--- src/rtl/uart_rx_param_if.sv ---
// uart_rx_param_if: serial line input and held valid/ack word output of the UART receiver
// samp_clk  oversample tick enable, in  serial line, ack  consumer accepts out
// out  received word, valid  unread word held, parity_err  parity of out wrong,
// frame_err  bad stop bit pulse, overrun  sticky overwrite flag, busy  frame in progress
interface uart_rx_param_if #(parameter int DataBits = 8);
  logic samp_clk, in, ack, valid, parity_err, frame_err, overrun, busy;
  logic [DataBits-1:0] out;
  modport master (output samp_clk, in, ack, input out, valid, parity_err, frame_err, overrun, busy);
  modport slave (input samp_clk, in, ack, output out, valid, parity_err, frame_err, overrun, busy);
endinterface

--- src/rtl/uart_rx_param.sv ---
// uart_rx_param: oversampling UART receiver with parity, 1/2 stop bits, polarity and held valid/ack output
// ref_clk  system clock, reset  synchronous active-high reset, bus  uart_rx_param_if.slave
// UART_RX_MAJORITY_EN: decide each bit by 2-of-3 majority around the bit centre, one tick later
module uart_rx_param #(
  parameter int Oversample = 3,
  parameter int DataBits = 8,
  parameter int Parity = 0,
  parameter int StopBits = 1,
  parameter logic IdleLevel = 1'b0
) (
  input logic ref_clk,
  input logic reset,
  uart_rx_param_if.slave bus
);
  localparam logic [2:0] IDLE = 3'd0, START = 3'd1, DATA = 3'd2, PARITY = 3'd3, STOP = 3'd4;
  logic [2:0] state;
  logic [Oversample-1:0] phase;
  logic [3:0] cnt;
  logic [DataBits-1:0] sh;
  logic perr, smp, inst, bad, done;
`ifdef UART_RX_MAJORITY_EN
  localparam logic [Oversample-1:0] P0 = Oversample'((1 << (Oversample - 1)) - 2);
  localparam logic [Oversample-1:0] P1 = Oversample'((1 << (Oversample - 1)) - 1);
  localparam logic [Oversample-1:0] PD = Oversample'(1 << (Oversample - 1));
  logic s0, s1;
  always_ff @(posedge ref_clk)
    if (reset) begin
      s0 <= 1'b0;
      s1 <= 1'b0;
    end else if (bus.samp_clk) begin
      if (phase == P0) s0 <= bus.in;
      if (phase == P1) s1 <= bus.in;
    end
  assign smp = (s0 & s1) | (s0 & bus.in) | (s1 & bus.in);
  assign inst = bus.samp_clk && phase == PD;
`else
  localparam logic [Oversample-1:0] P1 = Oversample'((1 << (Oversample - 1)) - 1);
  assign smp = bus.in;
  assign inst = bus.samp_clk && phase == P1;
`endif
  always_comb begin
    bad = smp != IdleLevel;
    done = inst && state == STOP && !bad && cnt == 4'(StopBits - 1);
  end
  assign bus.busy = state != IDLE;
  always_ff @(posedge ref_clk)
    if (reset) begin
      state <= IDLE;
      phase <= '0;
      cnt <= '0;
      sh <= '0;
      perr <= 1'b0;
    end else if (bus.samp_clk) begin
      phase <= state == IDLE ? '0 : phase + 1'b1;
      case (state)
        IDLE: if (bus.in != IdleLevel) state <= START;
        START: if (inst) begin
          state <= smp == IdleLevel ? IDLE : DATA;
          cnt <= '0;
          perr <= 1'b0;
        end
        DATA: if (inst) begin
          sh <= {smp, sh[DataBits-1:1]};
          cnt <= cnt == 4'(DataBits - 1) ? 4'd0 : cnt + 1'b1;
          if (cnt == 4'(DataBits - 1)) state <= Parity != 0 ? PARITY : STOP;
        end
        // odd parity wants data^bit == 1, even wants 0; the extra term flips the sense for odd
        PARITY: if (inst) begin
          perr <= ^sh ^ smp ^ (Parity == 1);
          state <= STOP;
        end
        STOP: if (inst) begin
          cnt <= cnt + 1'b1;
          if (bad || done) state <= IDLE;
        end
        default: state <= IDLE;
      endcase
    end
  always_ff @(posedge ref_clk)
    if (reset) begin
      bus.out <= '0;
      bus.valid <= 1'b0;
      bus.parity_err <= 1'b0;
      bus.frame_err <= 1'b0;
      bus.overrun <= 1'b0;
    end else begin
      bus.frame_err <= inst && state == STOP && bad;
      if (done) bus.out <= sh;
      bus.valid <= done | (bus.valid & ~bus.ack);
      bus.parity_err <= done ? perr : (bus.valid & bus.ack) ? 1'b0 : bus.parity_err;
      bus.overrun <= (done & bus.valid & ~bus.ack) ? 1'b1 : (bus.valid & bus.ack) ? 1'b0 : bus.overrun;
    end
endmodule

--- src/flat_wrapper.sv ---
// flat-port wrapper written by rule: the top's interface ports become plain ports
module uart_rx_param_flat 
#(
  parameter int Oversample = 3,
  parameter int DataBits = 8,
  parameter int Parity = 0,
  parameter int StopBits = 1,
  parameter logic IdleLevel = 1'b0
)
  (ref_clk, reset, bus_samp_clk, bus_in, bus_ack, bus_out, bus_valid, bus_parity_err, bus_frame_err, bus_overrun, bus_busy);
  uart_rx_param_if #(.DataBits(DataBits)) bus_i ();
  input logic ref_clk;
  input logic reset;
  input wire logic [$bits(bus_i.samp_clk)-1:0] bus_samp_clk;
  input wire logic [$bits(bus_i.in)-1:0] bus_in;
  input wire logic [$bits(bus_i.ack)-1:0] bus_ack;
  output wire logic [$bits(bus_i.out)-1:0] bus_out;
  output wire logic [$bits(bus_i.valid)-1:0] bus_valid;
  output wire logic [$bits(bus_i.parity_err)-1:0] bus_parity_err;
  output wire logic [$bits(bus_i.frame_err)-1:0] bus_frame_err;
  output wire logic [$bits(bus_i.overrun)-1:0] bus_overrun;
  output wire logic [$bits(bus_i.busy)-1:0] bus_busy;
  assign bus_i.samp_clk = bus_samp_clk;
  assign bus_i.in = bus_in;
  assign bus_i.ack = bus_ack;
  assign bus_out = bus_i.out;
  assign bus_valid = bus_i.valid;
  assign bus_parity_err = bus_i.parity_err;
  assign bus_frame_err = bus_i.frame_err;
  assign bus_overrun = bus_i.overrun;
  assign bus_busy = bus_i.busy;
  uart_rx_param #(.Oversample(Oversample), .DataBits(DataBits), .Parity(Parity), .StopBits(StopBits), .IdleLevel(IdleLevel)) u_core (.ref_clk(ref_clk), .reset(reset), .bus(bus_i));
endmodule
--- config.mk ---
export PLATFORM = ihp-sg13g2
export DESIGN_NAME = uart_rx_param_flat
export DESIGN_NICKNAME = d
export VERILOG_FILES = /design/src/rtl/uart_rx_param_if.sv /design/src/rtl/uart_rx_param.sv /design/src/flat_wrapper.sv
export SDC_FILE = /design/constraint.sdc
export NUM_CORES = 1
export LEC_CHECK = 0
export ABC_CLOCK_PERIOD_IN_PS = 1100
export BUFFER_PORTS_ARGS = -buffer_cell sg13g2_buf_2
export CAP_MARGIN = 20
export CORE_MARGIN = 17
export CORE_UTILIZATION = 52
export CTS_CLUSTER_SIZE = 5
export DETAILED_ROUTE_END_ITERATION = 16
export MAX_ROUTING_LAYER = Metal4
export PLACE_DENSITY = 0.77
export SYNTH_ARGS = -nofsm -noshare
export SYNTH_HDL_FRONTEND = slang
export SYNTH_SLANG_ARGS = --single-unit
export TNS_END_PERCENT = 100
--- constraint.sdc ---
create_clock -name ref_clk -period 1.1 [get_ports ref_clk]
set_input_delay 0.11 -clock ref_clk [delete_from_list [all_inputs] [get_ports ref_clk]]
set_output_delay 0.11 -clock ref_clk [all_outputs]
set_load 0.03 [all_outputs]
# == Word level (Yosys, flattened, before mapping) ==
# Index checks and enable logic that the tools add are counted.
# word_totals
register_bits,31
output_inout_bits,13
# classes
reduce_logical,19
n_eq_ne,13
bitwise_logic,7
n_addsub,2
muxes,21
# ops
operator,n
two-way mux 3 bit,8
two-way mux 4 bit,4
case mux 3 bit (5 select lines),1
"!= test 2 x 1 -> 1 bit, second input constant",6
case mux 4 bit (3 select lines),1
"== test 3 x 2 -> 1 bit, second input constant",3
AND reduction 8 bit,1
XOR reduction 8 bit,1
nonzero test 2 bit,3
nonzero test 3 bit,2
logical AND 1 bit,5
two-way mux 1 bit,5
AND reduction 5 bit,1
"adder 4 x 1 -> 4 bit, second input constant",1
bitwise AND 1 bit,4
"== test 4 x 3 -> 1 bit, second input constant",1
logical NOT 4 bit,1
AND reduction 4 bit,1
"adder 3 x 1 -> 3 bit, second input constant",1
"== test 3 x 1 -> 1 bit, second input constant",1
"== test 3 bit, second input constant",1
logical NOT 3 bit,1
AND reduction 3 bit,1
two-way mux 2 bit,1
7 further kinds,7

# == Logic depth before layout (Yosys ltp) ==
# depth
word_depth,9
depth_mapped,7

# == Worst setup path before layout ==
# Ideal clock, no wire load.
# synth_path
path_type,register -> register
start,register u_core.phase[0]
end,"register, netlist name u_core.bus.overrun"
stages_incl_launch_ff,7
slack_ps,3
t_required_ps,962
period_less_slack_ps,1097
n_path_buf,1
setup_ps,138
arrival_ps,959
path_cell_list,dfrbpq_1 and2_2 nand2_2 or4_1 buf_4 or2_1 a221oi_1
# synth_via
elab_chain_len,8
word_cells_on_any_way,9
# synth_lines
element,line_no,rtl
from (decl),uart_rx_param.sv:17,logic [Oversample-1:0] phase;
from (signal assigned),uart_rx_param.sv:54,phase <= state == IDLE ? '0 : phase + 1'b1;
== test 3 x 2 -> 1 bit (*),uart_rx_param.sv:39,assign inst = bus.samp_clk && phase == P1;
logical AND 1 bit (*),uart_rx_param.sv:39,
logical AND 1 bit (*) (3 in a row),uart_rx_param.sv:43,done = inst && state == STOP && !bad && cnt == 4'(StopBits - 1);
bitwise AND 1 bit (*) (2 in a row),uart_rx_param.sv:91,bus.overrun <= (done & bus.valid & ~bus.ack) ? 1'b1 : (bus.valid & bus.ack) ? 1'b0 : bus.overrun;
two-way mux 1 bit or nonzero test 2 bit (tied branches),--,
# Every way passes the cells marked *; elsewhere a longest branch is shown, timed or not.
# A chain may end at the register's enable or synchronous reset.

# == Worst setup path after layout ==
# layout_path
start,register u_core.cnt[0]
end,"register, netlist name u_core.bus.parity_err"
# layout_via
elab_chain_len,3
word_cells_on_any_way,4
# layout_lines
element,line_no,rtl
from (decl),uart_rx_param.sv:18,logic [3:0] cnt;
from (signal assigned),uart_rx_param.sv:64,cnt <= cnt == 4'(DataBits - 1) ? 4'd0 : cnt + 1'b1;
from (signal assigned),uart_rx_param.sv:73,cnt <= cnt + 1'b1;
logical NOT 4 bit (*),uart_rx_param.sv:43,
logical AND 1 bit (*),uart_rx_param.sv:43,
two-way mux 1 bit or nonzero test 2 bit (tied branches),--,
# Marks and branches as above.

==> metrics.md <==
| Metric | Value |
|---|---|
| Clock Sinks | `31` |
| Routed vias | `~1400` |
| WL/cell | `19.3 um` |
| Internal power | `1.88 mW` |
| Grt ovf | `0` |
| Tapcells | `0` |
| Status | `finished, violations left` |
| Seq/Total Area, Yosys | `50.8%` |
| PwrDens | `592 mW/mm^2` |
| Power share of the clock group | `25.1%` |
| Final Hold Violating Endpoints | `0` |
| Sequential share of power | `a little over two thirds` |
| Worst Path Max Fanout | `7` |
| Fin. max-slew vios | `0` |
| Slew @ Worst Pin | `229 ps` |
| DRT Wirelength | `about 5.0 mm` |
| Area contributors post-synth | `dfrbpq_1 51%, mux2_1 6.7%, a21oi_1 6.1%` |
| Leakage | `between 100 and 150 nW` |
| Initial Util | `55.2%` |
| Antenna violations before repair | `0` |
| Area growth, synth to finish | `24.4%` |
| Count of cell types in the netlist | `32` |
| Pins over their fanout limit | `0` |
| Clock Path Buffers | `2` |
| Setup TNS Final | `-46.4 ps` |
| DP HPWL | `3.73 mm` |
| Min Tclk post-route | `1110 ps` |
| Cells on worst reg2reg path | `6` |
| Final worst slack | `-13.0 ps` |
| Detail Route Antenna Nets | `0` |
| CTS buffer count | `9` |
| Detailed Routing Iterations Pass 1 | `4` |
| Setup CP Type | `register to register` |
| Synth top area share | `a little over 50%` |
| Worst Hold Path Cells | `2` |
| Die width | `110 um` |
| F_max | `898 MHz` |
| Net Switching | `0.325 mW` |
| DRC Markers | `0` |
| Tot GR Track Use | `8.33%` |
| Total power | `2.20 mW` |
| Flops & latches, synth | `31` |
| Worst-path clk slew | `40 ps` |
| Area leader, netlist | `dfrbpq_1` |
| Htree depth | `3` |
| Worst Path Required | `1190 ps` |
| Post-route clock period utilization | `101%` |
| RD Place Congestion | `0.576` |
| Gate power share | `5.1%` |
| CP endpoint kind | `register` |
| Failing checks | `setup timing` |
| Die area | `approximately 0.012 mm^2` |
| Die H | `110 um` |
| Fraction of layout cells with a size suffix above 1 | `18.8%` |
| Core area | `0.00541 mm^2` |
| Max-Cap Viols | `0` |
| Cell Rows | `19` |
| Vias/cell | `roughly 5.3` |
| Post-Synthesis Cells | `between 150 and 200` |
| CP startpoint kind | `register` |
| Peak supply drop | `4020 uV` |
| Ys Warns | `1` |
| Port bufs | `17` |
| CTS tree | `built` |
| DR iter-0 viols | `95` |
| Switching Fraction | `14.8%` |
| Post-synth top flop | `dfrbpq_1` |
| Worst EP arrival | `1200 ps` |
| RSZ-0062 raised after global routing | `true` |
| Setup violators final | `5` |
| First-pass GRT wire length | `roughly 8 mm` |
| Final nets | `267` |
| Pin count of the biggest net entering global routing | `9` |
| Syn Area/Cell | `16.6 um^2` |
| HP Class | `primary input to register` |
| Most frequent cell after synthesis | `dfrbpq_1` |
| Skew-Pair Late Insertion Delay | `210 ps` |
| Slew HR | `just over 90%` |
| Synth cell count leaders | `31 x dfrbpq_1, 22 x nand2_1, 20 x a21oi_1` |
| Synthesized cell area | `about 0.0030 mm^2` |
| IO Pins | `18` |
| Antenna Cells | `0` |
| Vias in the first global route | `roughly 1400` |
| Setup Skew | `3.41 ps` |
| Clock root cell | `buf_4` |
| Filler instances | `approximately 270` |
## power by group through the flow
stage	logic (mW)	registers, mW	clock network, mW
after CTS	0.0973	1.53	0.577
after global routing	0.123	1.53	0.627
after floorplan	0.0668	1.55	0
after detailed placement	0.0961	1.55	0
after global placement	0.0943	1.55	0
final	0.112	1.54	0.554
## area by class of cell
| cell class | count | area [um^2] | area share [%] |
|---|---|---|---|
| flip-flops and latches | 31 | 1530 | 41.1 |
| multi-input cells | 129 | 1350 | 36.3 |
| repair buffers | 49 | 417 | 11.2 |
| tie cells | 31 | 225 | 6.05 |
| clock buffers | 9 | 131 | 3.51 |
| inverters | 11 | 61.7 | 1.66 |
| clock inverters | 1 | 5.44 | 0.146 |
## logic make-up (layout without fill, tap and decap cells)
group                     count (synthesis)  count (layout)  synth area share (%)
xor gates and xnor gates                  8               8                  3.89
AOI/OAI and AO/OA                        30              30                  9.89
buffers and inverters                    19              70                  4.80
muxes                                    11              11                  6.68
DFF                                      31              31                  50.8
and+or+nand+nor                          80              80                  23.7
other                                     1              31                 0.243
## worst max-delay path: stages, from the launching register on
cell      delay, ps
dfrbpq_2        190
or4_1           240
or4_1           210
buf_8           100
buf_2            80
or2_1           100
a21oi_1          60
## placed cells by master, fill, tap and decap left out, types with 2 or more instances in the layout
cell type  Yosys  final
nor2b_2        1      5
a221oi_1       3      3
dfrbpq_1      31     26
o21ai_1        4      4
a22oi_1        2      2
nor3_1         5      5
nor4_1         3      3
nor2_2         0      3
tiehi          1     31
buf_2          1     21
xor2_1         2      2
dfrbpq_2       0      5
or4_1          2      2
and2_1         2      2
mux2_1        11     11
a21oi_1       20     19
nand2_1       22     22
nor2b_1       10      6
nor2_1        11      8
nand2b_1       6      6
buf_1          5     26
buf_4          1     10
xnor2_1        6      6
nand3_1        5      5
inv_1         11     11
nand4_1        3      3
or2_1          5      5
## timing repair
| item | in CTS | in global routing |
|---|---|---|
| setup endpoints to repair | 5 | 20 |
| resized for setup | 2 | 17 |
| hold buffers | 0 | 0 |
| pin swaps | 1 | 7 |
| hold endpoints to repair | 0 | 0 |
| setup buffers | 1 | 7 |
## state kept, by name, indices dropped and copies added (netlist names)
| register | flops |
|---|---|
| u_core.bus.frame_err | 1 |
| u_core.bus.out | 8 |
| u_core.bus.overrun | 1 |
| u_core.bus.parity_err | 1 |
| u_core.bus.valid | 1 |
| u_core.cnt | 4 |
| u_core.perr | 1 |
| u_core.phase | 3 |
| u_core.sh | 8 |
| u_core.state | 3 |
## path summary, 6_finish.rpt
kind / slack [ps] / startpoint / end
setup / recovery: -10 / u_core.cnt[0] / u_core.bus.parity_err
hold / removal: 60 / reset / u_core.state[1]
setup reg to reg: -10 / u_core.cnt[0] / u_core.bus.parity_err
hold reg to reg: 310 / u_core.bus.overrun / u_core.bus.overrun
## metal layers
| layer | part of all wire, % | GRT usage, % | vias to the layer above | wire, um |
|---|---|---|---|---|
| Metal1 | - | - | 763 | - |
| Metal2 | 57 | 16.1 | 595 | 2900 |
| Metal3 | 40 | 8.76 | 30 | 2010 |
| Metal4 | 2.7 | 0 | 0 | 136 |
| Metal5 | 0 | - | - | 0 |
## stage by stage
stage / hold WS [ps] / cell area [um^2] / utilization [%] / setup slack [ps] / cells
final: 59.3 / 3720 / 68.7 / -13.0 / 261
after floorplan: 201 / 3210 / - / 2.56 / 210
after detailed placement: 274 / 3460 / 64.0 / 4.59 / 243
after global placement: 275 / 3460 / 64.0 / 18.0 / 243
after global routing: 42.5 / 3720 / 68.7 / -67.0 / 261
after CTS: 46.2 / 3610 / 66.7 / 1.84 / 254
(Power assumes the default switching activity.)
